$ cat src/rtl/rotator_arbiter_seq_if.sv
// Request/result bundle between two requesters, the rotate sequencer and its consumer.
// master = requesters + consumer side, slave = the sequencer itself.
interface rotator_arbiter_seq_if #(
    parameter int WIDTH = 8,
    parameter int AMT_W = 3
);
    logic             req0_valid;
    logic [WIDTH-1:0] req0_data;
    logic [AMT_W-1:0] req0_amt;
    logic             req0_lr;
    logic             req0_ready;

    logic             req1_valid;
    logic [WIDTH-1:0] req1_data;
    logic [AMT_W-1:0] req1_amt;
    logic             req1_lr;
    logic             req1_ready;

    logic             out_valid;
    logic [WIDTH-1:0] out_data;
    logic             out_id;
    logic             out_ready;
    logic             busy;

    modport master (
        output req0_valid, req0_data, req0_amt, req0_lr,
        input  req0_ready,
        output req1_valid, req1_data, req1_amt, req1_lr,
        input  req1_ready,
        input  out_valid, out_data, out_id, busy,
        output out_ready
    );

    modport slave (
        input  req0_valid, req0_data, req0_amt, req0_lr,
        output req0_ready,
        input  req1_valid, req1_data, req1_amt, req1_lr,
        output req1_ready,
        output out_valid, out_data, out_id, busy,
        input  out_ready
    );
endinterface

$ cat src/rtl/rotator_arbiter_seq.sv
// Shares one single-step rotate stage between two requesters, one bit position per clock.
// Latency: accept in cycle k, result valid in cycle k+1+amt; no overlap between requests.
// Backpressure: result held in DONE until out_ready; requests are not accepted until IDLE.
module rotator_arbiter_seq #(
    parameter int WIDTH = 8,
    parameter int AMT_W = 3
) (
    input  logic                  clk,
    input  logic                  rst_n,
    rotator_arbiter_seq_if.slave  bus
);
    typedef enum logic [1:0] {IDLE, ROTATE, DONE} state_t;

    state_t           state;
    logic [WIDTH-1:0] data_reg;
    logic [AMT_W-1:0] cnt;
    logic             dir;
    logic             id_reg;
    logic             last_grant;
    logic             out_valid_r;
    logic             busy_r;

    logic             grant0;
    logic             grant1;
    logic             acc0;
    logic             acc1;
    logic [WIDTH-1:0] sel_data;
    logic [AMT_W-1:0] sel_amt;
    logic             sel_lr;

    // On a tie the requester not served last wins; rst_n gating keeps ready low during reset.
    always_comb begin
        grant0 = bus.req0_valid & (~bus.req1_valid | last_grant);
        grant1 = bus.req1_valid & (~bus.req0_valid | ~last_grant);
        acc0   = (state == IDLE) & rst_n & grant0;
        acc1   = (state == IDLE) & rst_n & grant1;
        sel_data = acc1 ? bus.req1_data : bus.req0_data;
        sel_amt  = acc1 ? bus.req1_amt  : bus.req0_amt;
        sel_lr   = acc1 ? bus.req1_lr   : bus.req0_lr;
    end

    assign bus.req0_ready = acc0;
    assign bus.req1_ready = acc1;
    assign bus.out_valid  = out_valid_r;
    assign bus.out_data   = data_reg;
    assign bus.out_id     = id_reg;
    assign bus.busy       = busy_r;

    always_ff @(posedge clk or negedge rst_n) begin
        if (!rst_n) begin
            state       <= IDLE;
            data_reg    <= '0;
            cnt         <= '0;
            dir         <= 1'b0;
            id_reg      <= 1'b0;
            last_grant  <= 1'b1;
            out_valid_r <= 1'b0;
            busy_r      <= 1'b0;
        end else begin
            case (state)
                IDLE: begin
                    if (acc0 | acc1) begin
                        data_reg   <= sel_data;
                        cnt        <= sel_amt;
                        dir        <= sel_lr;
                        id_reg     <= acc1;
                        last_grant <= acc1;
                        busy_r     <= 1'b1;
                        if (sel_amt == '0) begin
                            state       <= DONE;
                            out_valid_r <= 1'b1;
                        end else begin
                            state <= ROTATE;
                        end
                    end
                end
                ROTATE: begin
                    if (dir)
                        data_reg <= {data_reg[WIDTH-2:0], data_reg[WIDTH-1]};
                    else
                        data_reg <= {data_reg[0], data_reg[WIDTH-1:1]};
                    if (cnt != '0)
                        cnt <= cnt - AMT_W'(1);
                    if (cnt <= AMT_W'(1)) begin
                        state       <= DONE;
                        out_valid_r <= 1'b1;
                    end
                end
                DONE: begin
                    if (bus.out_ready) begin
                        state       <= IDLE;
                        out_valid_r <= 1'b0;
                        busy_r      <= 1'b0;
                    end
                end
                default: begin
                    state       <= IDLE;
                    out_valid_r <= 1'b0;
                    busy_r      <= 1'b0;
                end
            endcase
        end
    end
endmodule
$ cat src/flat_wrapper.sv
// flat-port wrapper written by rule: the top's interface ports become plain ports
module rotator_arbiter_seq_flat 
#(
    parameter int WIDTH = 8,
    parameter int AMT_W = 3
)
  (clk, rst_n, bus_req0_valid, bus_req0_data, bus_req0_amt, bus_req0_lr, bus_req0_ready, bus_req1_valid, bus_req1_data, bus_req1_amt, bus_req1_lr, bus_req1_ready, bus_out_valid, bus_out_data, bus_out_id, bus_busy, bus_out_ready);
  rotator_arbiter_seq_if #(.WIDTH(WIDTH), .AMT_W(AMT_W)) bus_i ();
  input  logic clk;
  input  logic rst_n;
  input wire logic [$bits(bus_i.req0_valid)-1:0] bus_req0_valid;
  input wire logic [$bits(bus_i.req0_data)-1:0] bus_req0_data;
  input wire logic [$bits(bus_i.req0_amt)-1:0] bus_req0_amt;
  input wire logic [$bits(bus_i.req0_lr)-1:0] bus_req0_lr;
  output wire logic [$bits(bus_i.req0_ready)-1:0] bus_req0_ready;
  input wire logic [$bits(bus_i.req1_valid)-1:0] bus_req1_valid;
  input wire logic [$bits(bus_i.req1_data)-1:0] bus_req1_data;
  input wire logic [$bits(bus_i.req1_amt)-1:0] bus_req1_amt;
  input wire logic [$bits(bus_i.req1_lr)-1:0] bus_req1_lr;
  output wire logic [$bits(bus_i.req1_ready)-1:0] bus_req1_ready;
  output wire logic [$bits(bus_i.out_valid)-1:0] bus_out_valid;
  output wire logic [$bits(bus_i.out_data)-1:0] bus_out_data;
  output wire logic [$bits(bus_i.out_id)-1:0] bus_out_id;
  output wire logic [$bits(bus_i.busy)-1:0] bus_busy;
  input wire logic [$bits(bus_i.out_ready)-1:0] bus_out_ready;
  assign bus_i.req0_valid = bus_req0_valid;
  assign bus_i.req0_data = bus_req0_data;
  assign bus_i.req0_amt = bus_req0_amt;
  assign bus_i.req0_lr = bus_req0_lr;
  assign bus_req0_ready = bus_i.req0_ready;
  assign bus_i.req1_valid = bus_req1_valid;
  assign bus_i.req1_data = bus_req1_data;
  assign bus_i.req1_amt = bus_req1_amt;
  assign bus_i.req1_lr = bus_req1_lr;
  assign bus_req1_ready = bus_i.req1_ready;
  assign bus_out_valid = bus_i.out_valid;
  assign bus_out_data = bus_i.out_data;
  assign bus_out_id = bus_i.out_id;
  assign bus_busy = bus_i.busy;
  assign bus_i.out_ready = bus_out_ready;
  rotator_arbiter_seq #(.WIDTH(WIDTH), .AMT_W(AMT_W)) u_core (.clk(clk), .rst_n(rst_n), .bus(bus_i));
endmodule
$ cat config.mk
export PLATFORM = ihp-sg13g2
export DESIGN_NAME = rotator_arbiter_seq_flat
export DESIGN_NICKNAME = d
export VERILOG_FILES = /design/src/rtl/rotator_arbiter_seq_if.sv /design/src/rtl/rotator_arbiter_seq.sv /design/src/flat_wrapper.sv
export SDC_FILE = /design/constraint.sdc
export NUM_CORES = 1
export LEC_CHECK = 0
export BUFFER_PORTS_ARGS = -buffer_cell sg13g2_buf_2
export CAP_MARGIN = 20
export CORE_MARGIN = 30
export CORE_UTILIZATION = 30
export CTS_CLUSTER_DIAMETER = 40
export DETAILED_ROUTE_END_ITERATION = 12
export SLEW_MARGIN = 20
export SYNTH_ARGS = -nofsm -noshare
export SYNTH_HDL_FRONTEND = slang
export SYNTH_SLANG_ARGS = --single-unit
$ cat constraint.sdc
create_clock -name clk -period 1.1 [get_ports clk]
set_input_delay 0.165 -clock clk [delete_from_list [all_inputs] [get_ports clk]]
set_output_delay 0.165 -clock clk [all_outputs]
set_load 0.05 [all_outputs]
; Yosys cells after proc, flatten, opt, wreduce, memory -nomap -nowiden
; Cells that the tools add are included.
[word_totals]
reg_bits = 18
in_bits = 29
out_inout_bits = 13
[op_classes]
n_addsub = 1
magnitude_cmp = 1
eq_ne = 7
muxes = 21
bitwise = 12
n_reduce_logical = 10
[op_table]
columns = op, count
row1 = 8-bit 2-to-1 mux, 3
row2 = 8-bit case mux with 2 select lines, 1
row3 = 3-bit 2-to-1 mux, 3
row4 = 3-bit AND reduction, 3
row5 = 2-bit 2-to-1 mux, 4
row6 = 1-bit 2-to-1 mux, 6
row7 = 2-bit != test (second input constant), 3
row8 = 1-bit case mux with 3 select lines, 2
row9 = 2-bit case mux with 3 select lines, 1
row10 = 3-bit case mux with 2 select lines, 1
row11 = 1-bit AND, 5
row12 = 2-bit by 1-bit != test with 1-bit output (second input constant), 2
row13 = 1-bit inverter, 4
row14 = 2-bit AND reduction, 2
row15 = 4-bit AND reduction, 1
row16 = 3-bit by 1-bit less-or-equal comparator with 1-bit output (second input constant), 1
row17 = 3-bit zero test, 1
row18 = 1-bit OR, 3
row19 = 3-bit nonzero test, 1
row20 = 3-bit by 1-bit subtractor with 3-bit output (second input constant), 1
row21 = 2-bit by 1-bit == test with 1-bit output (second input constant), 1
row22 = 2-bit == test (second input constant), 1
row23 = 2-bit zero test, 1
row24 = 2-bit nonzero test, 1

; Logic depth before layout (Yosys ltp)
; Gate-level depths: netlist of the first run.
[logic_depth]
ltp_word = 9
ltp_mapped = 7

; Worst setup path after synthesis of the first run
; No wires, ideal clock.
[synth_timing]
kind = register -> register
start = register u_core.state[1]
end = register u_core.cnt[0]
setup_ps = 138
arrival_ps = 936
required_ps = 962
slack_ps = 26
stages_incl_launch_ff = 7
period_less_slack_ps = 1074
cell_sequence = dfrbpq_1 -> nor2_2 -> nand4_1 -> buf_4 -> inv_1 -> a21oi_1 -> a221oi_1
[synth_between]
elab_chain_cells = 6
[synth_rtl]
columns = item, line_no
row1 = "start, declared", rotator_arbiter_seq.sv:14  ; state_t state;
row2 = "start signal, assigned", rotator_arbiter_seq.sv:51  ; state <= IDLE;
row3 = "start signal, assigned", rotator_arbiter_seq.sv:70  ; state <= DONE;
row4 = "start signal, assigned", rotator_arbiter_seq.sv:73  ; state <= ROTATE;
row5 = 2-bit zero test *, rotator_arbiter_seq.sv:36  ; acc1 = (state == IDLE) & rst_n & grant1;
row6 = 1-bit AND * (2 in a row), rotator_arbiter_seq.sv:36
row7 = via bus_req1_ready, flat_wrapper.sv:20  ; output wire logic [$bits(bus_i.req1_ready)-1:0] bus_req1_ready;
row8 = 3-bit 2-to-1 mux or 1-bit OR (tied branches), "rotator_arbiter_seq.sv:38, rotator_arbiter_seq.sv:62"
row9 = 3-bit 2-to-1 mux or 2-bit != test (tied branches), -
row10 = 3-bit case mux with 2 select lines or 3-bit AND reduction (tied branches), -
row11 = "end signal, assigned", rotator_arbiter_seq.sv:64  ; cnt <= sel_amt;
row12 = "end signal, assigned", rotator_arbiter_seq.sv:83  ; cnt <= cnt - AMT_W'(1);
row13 = "end, declared", rotator_arbiter_seq.sv:16  ; logic [AMT_W-1:0] cnt;
; Mark *: on every way through the listed nets, which the timed path passes. The rest lies on a longest branch. The select of a mux whose other input is x is not followed.
; A chain may end at the register's enable or synchronous reset.

; Worst setup path in the final report of the first run
[layout_timing]
start = register u_core.last_grant
end = register u_core.out_valid_r (netlist: u_core.bus.out_valid)
[layout_between]
elab_chain_cells = 8
[layout_rtl]
columns = item, line_no
row1 = "start, declared", rotator_arbiter_seq.sv:19  ; logic last_grant;
row2 = "start signal, assigned", rotator_arbiter_seq.sv:56  ; last_grant <= 1'b1;
row3 = "start signal, assigned", rotator_arbiter_seq.sv:67  ; last_grant <= acc1;
row4 = 1-bit inverter, rotator_arbiter_seq.sv:34  ; grant1 = bus.req1_valid & (~bus.req0_valid | ~last_grant);
row5 = 1-bit OR, rotator_arbiter_seq.sv:34
row6 = 1-bit AND, rotator_arbiter_seq.sv:34
row7 = 1-bit AND, rotator_arbiter_seq.sv:36
row8 = 3-bit 2-to-1 mux, rotator_arbiter_seq.sv:38  ; sel_amt = acc1 ? bus.req1_amt : bus.req0_amt;
row9 = 3-bit zero test, rotator_arbiter_seq.sv:69  ; if (sel_amt == '0) begin
row10 = 2-bit != test (no line), -
row11 = 4-bit AND reduction (no line) *, -
row12 = "end signal, assigned", rotator_arbiter_seq.sv:57  ; out_valid_r <= 1'b0;
row13 = "end signal, assigned", rotator_arbiter_seq.sv:71  ; out_valid_r <= 1'b1;
row14 = "end signal, assigned", rotator_arbiter_seq.sv:86  ; out_valid_r <= 1'b1;
row15 = "end, declared", rotator_arbiter_seq.sv:20  ; logic out_valid_r;
; Mark *: on every way between the ends. The rest lies on a longest branch, timed or not.

==> results of run 1 <==
-- final timing paths --
check / start / endpoint / cells after the start
min in group asynchronous: rst_n / u_core.cnt[0] / 1
max: u_core.last_grant / u_core.bus.out_valid / 6
max in group asynchronous: rst_n / u_core.bus.out_valid / 4
min reg2reg: u_core.last_grant / u_core.last_grant / 2
min: bus_req1_lr / u_core.dir / 2
max reg2reg: u_core.last_grant / u_core.bus.out_valid / 6
-- cells by family (layout without fill, tap and decap cells) --
family	after synthesis	in the layout	share of synthesized area (%)
AND/OR/NAND/NOR	38	38	16.76
AO/OA/AOI/OAI	25	25	14.22
multiplexers	20	20	18.73
flip-flops	18	18	45.51
buffers and inverters	12	71	4.776
-- layer usage --
layer | vias to the layer above | routed length (um) | global-route usage, % | part of all wire [%]
Metal5 | - | 0 | 0 | 0
Metal3 | 11 | 2183 | 5.621 | 44
Metal2 | 451 | 2719 | 8.324 | 55
Metal4 | 0 | 47 | 0 | 0.95
Metal1 | 532 | - | - | -
-- power groups by stage --
stage	clock, mW	combinational (mW)	sequential [mW]
floorplan	0	0.659	1.72
global placement	0	1.31	1.45
detailed placement	0	1.33	1.47
CTS	0.327	1.36	1.46
global route	0.355	1.48	1.49
finish	0.317	1.37	1.46
-- repair_timing --
| item | in CTS | in global routing |
|---|---|---|
| pin swaps | 1 | 3 |
| endpoints found under the hold margin | 0 | 0 |
| setup buffers | 1 | 1 |
| endpoints found under the setup margin | 11 | 11 |
| resized for setup | 5 | 10 |
-- flip-flops by register name (all words and copies together) (netlist names) --
register and flops:
u_core.bus.busy 1, u_core.bus.out_data 8, u_core.bus.out_id 1, u_core.bus.out_valid 1
u_core.cnt 3, u_core.dir 1, u_core.last_grant 1, u_core.state 2
-- stage by stage --
stage	hold WS, ps	total power [mW]	TNS (ps)
after CTS	170.2	3.143	0
after global placement	291.0	2.758	0
after floorplan	262.0	2.384	0
final	174.8	3.151	0
after global routing	162.7	3.322	-258.8
after detailed placement	302.5	2.796	-56.60
-- layout make-up --
class	count	area (um^2)	area share, %
Clock buffer	5	72.58	2.880
Inverter	5	30.84	1.224
Multi-Input combinational cell	83	967.1	38.37
Clock inverter	2	10.89	0.4320
Timing Repair Buffer	59	551.6	21.89
Sequential cell	18	887.2	35.21
-- worst max-delay path, stage by stage (launching register included) --
cell and delay (ps):
dfrbpq_2 200, nand2b_1 70, nand4_1 140, buf_2 120, mux2_1 140, a221oi_1 190, a21o_1 120
-- placed cells by master, fill, tap and decap left out, types with 3 or more instances in the layout --
master	Yosys	final
a21o_1	6	6
a22oi_1	9	9
and2_1	3	3
buf_1	5	10
buf_2	0	46
buf_4	2	6
dfrbpq_1	18	15
dfrbpq_2	0	3
inv_1	5	5
mux2_1	20	20
nand2_1	19	19
nand2b_1	3	3
nor2_1	3	3
o21ai_1	6	6
==> impl_metrics.tcl, run 1 <==
set metrics [dict create \
    drv_fanout 0 \
    place_area_um2 2371 \
    initial_utilization_pct 30.64 \
    power.share.sequential_pct 46.4 \
    rsz0062_at_grt "true" \
    synthToLayoutAreaGrowth_pct 30.06 \
    min-delay-path-class "input pin to register" \
    wirelength_mm 4.950 \
    stdcell_area_um2 2520 \
    ir_drop_mv 6.400 \
    n_antenna_cell 0 \
    netlist.area_leader.share_pct 45.51 \
    finalWeightedCongestion 0.5103 \
    hold_buffers 0 \
    fill_cells 411 \
    clockBufferDepth 2 \
    synth_area_um2 1938 \
    fin_nets 201 \
    finalClockSkew_ps 1.449 \
    status "completed" \
    critPathMaxFanout 3 \
    finalCriticalPeriod_ps 1097 \
    synthesis.nets 142 \
    stdcell_count 172 \
    ios 42 \
    pwr-share-comb_pct 43.5 \
    post-synth-top-count-cell "mux2_1" \
    maxSlewViolCount 0 \
    h-tree-depth 2 \
    grt_start_max_net_pins 9 \
    setup_viol 0 \
    crit_arrival_ps 1170 \
    vias_per_cell 5.779 \
    ctsRootBufferMaster "buf_4" \
    final_antenna_net_count 0 \
    setup_slack_ps 2.566 \
    clock_sinks 18 \
    cts_tree "built" \
    core_area_um2 6325 \
    dpl_worst_slack_ps -27.73 \
    period_share_pct 99.77 \
    die_y_um 140.4 \
    avgSynthCellArea_um2 17.15 \
    tap-cell-count 0 \
    synth_ff_type "dfrbpq_1" \
    grt_use_total_pct 3.412 \
    die-area_um2 19700 \
    antenna_found_initial 0 \
    required_ps 1170 \
    r2r_slack_ps 3 \
    p_per_area_nw_per_um2 1250 \
    drc 0 \
    p_leak_nw 251.5 \
    cts.clk_slew.worst_paths_ps 40 \
    hold_viol_final 0 \
    wl_per_cell_um 28.78 \
    grt_pass1_wl_mm 7.200 \
    cp-start-kind "register" \
    clkLatencyLatePin_ps 180 \
    synth_top_area_cell "dfrbpq_1" \
    grt_overflow 0 \
    vias 994 \
    drive_gt1_share_pct 35.47 \
    maxSlewHeadroom_pct 92.40 \
    portBuffers 41 \
    dp_cells 163 \
    fmax_mhz 911.2 \
    critPathKind "register to register" \
    yosys-top-cells-count "20 x mux2_1, 19 x nand2_1, 18 x dfrbpq_1, 9 x a22oi_1" \
    p_sw_share_pct 33.89 \
    ys_warn_count 1 \
    place_hpwl_mm 4.174 \
    netlist-cell-type-count 22 \
    synth_seq_cells 18 \
    critPathCaptureType "register" \
    synthCells 113 \
    synth_area_leaders "dfrbpq_1 46%, mux2_1 19%, nand2_1 7.1%" \
    drt_pre_antenna_iters 4 \
    first_iter_violations 29 \
    yosysSeqAreaShare_pct 45.51 \
    fp.dieW_um 140.4 \
    clkPwrFrac_pct 10.0 \
    internal_power_mw 2.083 \
    cap_violations 0 \
    cts_buffers 5 \
    p_sw_mw 1.068 \
    grt_pass1_vias 1094 \
    num_rows 21 \
    worst_pin_slew_ps 190.6 \
    utilization_pct 39.85 \
]
Power figures use the tool's default switching activity.
==> run 2, diff against run 1 <==
clock period = 1.2 ns   (was 1.1 ns; I/O delays follow)
==> impl_metrics.tcl, run 2 (synthesis gave the netlist of run 1 again) <==
set metrics [dict create \
    period_share_pct 92.24 \
    place_hpwl_mm 4.102 \
    hold_slack_ps 182.0 \
    die_y_um 140.4 \
    drive_gt1_share_pct 30.95 \
    portBuffers 41 \
    pwr-share-comb_pct 42.1 \
    clockBufferDepth 2 \
    p_sw_uw 966.9 \
    grt_pass1_vias 1049 \
    clkLatencyLatePin_ps 190 \
    required_ps 1020 \
    critPathCaptureType "primary output" \
    p_per_area_nw_per_um2 1157 \
    cap_violations 0 \
    internal_power_mw 1.861 \
    synthToLayoutAreaGrowth_pct 26.12 \
    setup_slack_ps 93.12 \
    n_antenna_cell 0 \
    final_cell_mix "43 x buf_2, 20 x mux2_1, 19 x nand2_1" \
    r2r_slack_ps 100 \
    hp-start "bus_req1_lr" \
    ios 42 \
    p_sw_share_pct 34.19 \
    antenna_found_initial 0 \
    wirelength_mm 4.880 \
    hold_path_end "u_core.dir" \
    finalClockSkew_ps 1.479 \
    finalCriticalPeriod_ps 1107 \
    cp-start-kind "register" \
    min-delay-path-class "input pin to register" \
    worst_pin_slew_ps 228.5 \
    drt_pre_antenna_iters 4 \
    fin_nets 197 \
    power.share.sequential_pct 47.2 \
    metal2_length_mm 2.734 \
    setup_viol 0 \
    grt_start_max_net_pins 9 \
    grt_overflow 0 \
    drv_fanout 0 \
    wl_metal4_um 18 \
    tap-cell-count 0 \
    wl_per_cell_um 29.05 \
    maxSlewHeadroom_pct 90.89 \
    cts.clk_slew.worst_paths_ps 40 \
    finalPower_mw 2.828 \
    metal3WireLength_mm 2.126 \
    whs_path_depth 2 \
    grt_use_total_pct 3.438 \
    fmax_mhz 903.4 \
    ff2ff_path_depth 6 \
    status "completed" \
    num_rows 21 \
    drc 0 \
    maxSlewViolCount 0 \
    p_leak_nw 251.3 \
    vias_per_cell 5.780 \
    critPathKind "register to primary output" \
    cts_tree "built" \
    critPathMaxFanout 3 \
    cts_buffers 5 \
    h-tree-depth 2 \
    largest_register_ffs 8 \
    initial_utilization_pct 30.64 \
    grt_pass1_wl_mm 7.207 \
    clock_sinks 18 \
    final_antenna_net_count 0 \
    dpl_worst_slack_ps 53.64 \
    vias 971 \
    rsz0062_at_grt "true" \
    setup_tns_ps 0 \
    hold_viol_final 0 \
    crit_arrival_ps 930 \
    final_common_cell "buf_2" \
    finalWeightedCongestion 0.5108 \
    rr_endpoint "u_core.bus.out_valid" \
    die-area_um2 19700 \
    fp.dieW_um 140.4 \
    ctsRootBufferMaster "buf_4" \
    clkPwrFrac_pct 10.7 \
    first_iter_violations 42 \
    ir_drop_mv 11.03 \
    r2r-start "u_core.state[0]" \
    core_area_um2 6325 \
]
-- run 2: changes by cell type in the layout (fill, tap and decap cells not counted) --
cell	change
buf_2	-3
buf_8	-2
inv_1	+2
inv_2	-2
buf_1	+1
dfrbpq_1	+1
dfrbpq_2	-1
nor2b_1	+1
nor2b_2	-1
-- run 2: power by group through the flow --
stage	clock network, mW	logic [mW]	registers (mW)
4_1_cts	0.309	1.20	1.33
3_3_place_gp	0	1.17	1.33
2_1_floorplan	0	0.604	1.58
3_5_place_dp	0	1.19	1.34
5_1_grt	0.338	1.29	1.36
6_report	0.303	1.19	1.33
-- run 2: worst max path at each step --
| stage | start | endpoint | slack (ps) | cells past startpoint |
|---|---|---|---|---|
| floorplan | u_core.state[1] | u_core.cnt[0] | 130 | 6 |
| global placement | bus_req0_valid | u_core.bus.out_data[3] | 90 | 7 |
| detailed placement | bus_req0_valid | u_core.bus.out_data[6] | 50 | 7 |
| CTS | u_core.last_grant | bus_req1_ready | 70 | 4 |
| global route | u_core.last_grant | u_core.bus.out_valid | -20 | 6 |
| finish | u_core.state[0] | bus_req0_ready | 90 | 5 |
-- run 2: routing by layer --
| metal | vias to the layer above | part of all wire, % | GRT usage (%) |
|---|---|---|---|
| Metal5 | - | 0 | 0 |
| Metal4 | 0 | 0.37 | 0 |
| Metal3 | 10 | 44 | 5.729 |
| Metal2 | 437 | 56 | 8.300 |
| Metal1 | 524 | - | - |
-- run 2: cell type report --
| class | instances | area, um^2 |
|---|---|---|
| flip-flops and latches | 18 | 885.4 |
| clock buffers | 5 | 72.58 |
| repair buffers | 55 | 484.4 |
| fillers | 423 | 3881 |
| multi-input cells | 83 | 963.4 |
| clock inverters | 2 | 10.89 |
| inverters | 5 | 27.22 |
-- run 2: worst max-delay path, stage by stage (launching register included) --
cell	delay (ps)
dfrbpq_1	180
nor2_2	80
buf_1	80
nand4_1	170
inv_1	70
buf_2	150
-- run 2: timing repair --
item                                    in CTS  in global routing
resized for setup                            0                  4
pin swaps                                    1                  4
hold buffers                                 0                  0
endpoints found under the setup margin       1                  4
setup buffers                                1                  1
-- run 2: through the flow --
stage | std cells | utilization [%] | instance area [um^2]
after floorplan | 113 | - | 1938
after global placement | 159 | 36.92 | 2335
after detailed placement | 159 | 36.92 | 2335
after CTS | 167 | 38.35 | 2426
after global routing | 168 | 38.64 | 2444
final | 168 | 38.64 | 2444
==> run 3, diff against run 2 <==
CELL_PAD_IN_SITES_DETAIL_PLACEMENT = 0   (was not set)
CELL_PAD_IN_SITES_GLOBAL_PLACEMENT = 2   (was not set)
CORE_MARGIN = 25   (was 30)
PLACE_DENSITY_LB_ADDON = 0.1   (was not set)
==> impl_metrics.tcl, run 3 (synthesis gave the netlist of run 1 again) <==
set metrics [dict create \
    grt_overflow 0 \
    ir_drop_mv 3.715 \
    drv_fanout 0 \
    grt_start_max_net_pins 9 \
    finalWeightedCongestion 0.4994 \
    finalClockSkew_ps 3.650 \
    drt_pre_antenna_iters 4 \
    largest_register_ffs 8 \
    multi_input_area_um2 963.4 \
    wirelength_mm 4.647 \
    final_cell_mix "42 x buf_2, 20 x mux2_1, 19 x nand2_1" \
    cap_violations 0 \
    hold_viol_final 0 \
    crit_path_top_delay_cell "dfrbpq_1" \
    h-tree-depth 2 \
    period_share_pct 90.66 \
    ff_latch_area_um2 881.8 \
    metal2_length_mm 2.114 \
    critPathKind "register to register" \
    drc 0 \
    status "completed" \
    p_per_area_nw_per_um2 1137 \
    maxSlewHeadroom_pct 90.37 \
    grt_pass1_wl_mm 6.984 \
    wl_metal4_um 6 \
    setup_viol 0 \
    clkLatencyLatePin_ps 190 \
    vias_per_cell 5.734 \
    critPathCaptureType "register" \
    finalPower_mw 2.829 \
    cts_buffers 5 \
    ios 42 \
    fin_nets 198 \
    stdcell_area_um2 2488 \
    setup_tns_ps 0 \
    maxSlewViolCount 0 \
    cp_cell_sequence "nor2_2, nand4_1, buf_4, buf_4, buf_8, mux2_1, nand2_1, nand2_1" \
    place_hpwl_mm 3.845 \
    portBuffers 41 \
    core_area_um2 6024 \
    vias 969 \
    wl_per_cell_um 27.50 \
    rsz0062_at_grt "false" \
    clockBufferDepth 2 \
    metal3WireLength_mm 2.527 \
    first_iter_violations 33 \
    finalCriticalPeriod_ps 1088 \
    cp_num_buf_inv 3 \
    required_ps 1270 \
    drive_gt1_share_pct 31.36 \
    critPathMaxStageDelay_ps 190 \
    final_antenna_net_count 0 \
    crit_arrival_ps 1160 \
    final_common_cell "buf_2" \
    die_y_um 130.4 \
    cts.clk_slew.worst_paths_ps 40 \
    antenna_found_initial 0 \
    initial_utilization_pct 32.17 \
    ctsRootBufferMaster "buf_4" \
    grt_pass1_vias 1078 \
    fill_cells 391 \
    cts_tree "built" \
    synthToLayoutAreaGrowth_pct 28.37 \
    n_antenna_cell 0 \
    fp.dieW_um 130.4 \
    die-area_um2 17000 \
    place_area_um2 2348 \
    grt_use_total_pct 3.774 \
    fmax_mhz 919.2 \
    cp-start-kind "register" \
    crit_family "simple AND/OR/NAND/NOR gates" \
    clock_sinks 18 \
    tap-cell-count 0 \
    p_leak_nw 233.6 \
    critPathMaxFanout 7 \
    worst_pin_slew_ps 241.4 \
    num_rows 20 \
    min-delay-path-class "input pin to register" \
]
-- run 3: report_power, final --
group	internal [mW]	switching (mW)
clock	0.158	0.147
combinational	0.522	0.676
sequential	1.19	0.132
-- run 3: repair_timing --
| action | 4_1_cts | 5_1_grt |
|---|---|---|
| endpoints found under the setup margin | 1 | 8 |
| endpoints found under the hold margin | 0 | 0 |
| hold buffers | 0 | 0 |
| resized for setup | 1 | 4 |
| setup buffers | 1 | 2 |
| pin swaps | 1 | 2 |
-- run 3: path summary, 6_finish.rpt --
| path | endpoint | cells past startpoint | startpoint | slack, ps |
|---|---|---|---|---|
| min in group asynchronous | u_core.state[1] | 2 | rst_n | 360 |
| worst min register to register | u_core.last_grant | 2 | u_core.last_grant | 310 |
| worst min-delay path | u_core.dir | 2 | bus_req1_lr | 180 |
| worst max-delay path | u_core.bus.out_data[4] | 8 | u_core.state[1] | 110 |
| worst max register to register | u_core.bus.out_data[4] | 8 | u_core.state[1] | 110 |
| max in group asynchronous | u_core.cnt[0] | 2 | rst_n | 710 |
-- run 3: final cells by class --
cell class | count | share of cell area (%)
clock inverters | 2 | 0.4376
multi-input cells | 83 | 38.73
inverters | 5 | 1.167
clock buffers | 5 | 2.918
repair buffers | 56 | 21.30
flip-flops and latches | 18 | 35.45
-- run 3: per-stage QoR --
step                      worst slack (ps)  hold slack [ps]  utilization, %  instances
after floorplan                      125.8            277.0               -        113
after global placement               96.85            289.0           38.98        159
after detailed placement             85.13            296.6           38.98        159
after CTS                            36.24            176.2           40.60        167
after global routing                 19.12            171.7           41.30        169
final                                112.1            183.5           41.30        169
-- run 3: layer usage --
layer   track usage [%]  up-vias  share of wire [%]
Metal5                0        -                  0
Metal4                0        0               0.13
Metal3            7.611        8                 54
Metal2            7.401      436                 45
Metal1                -      525                  -
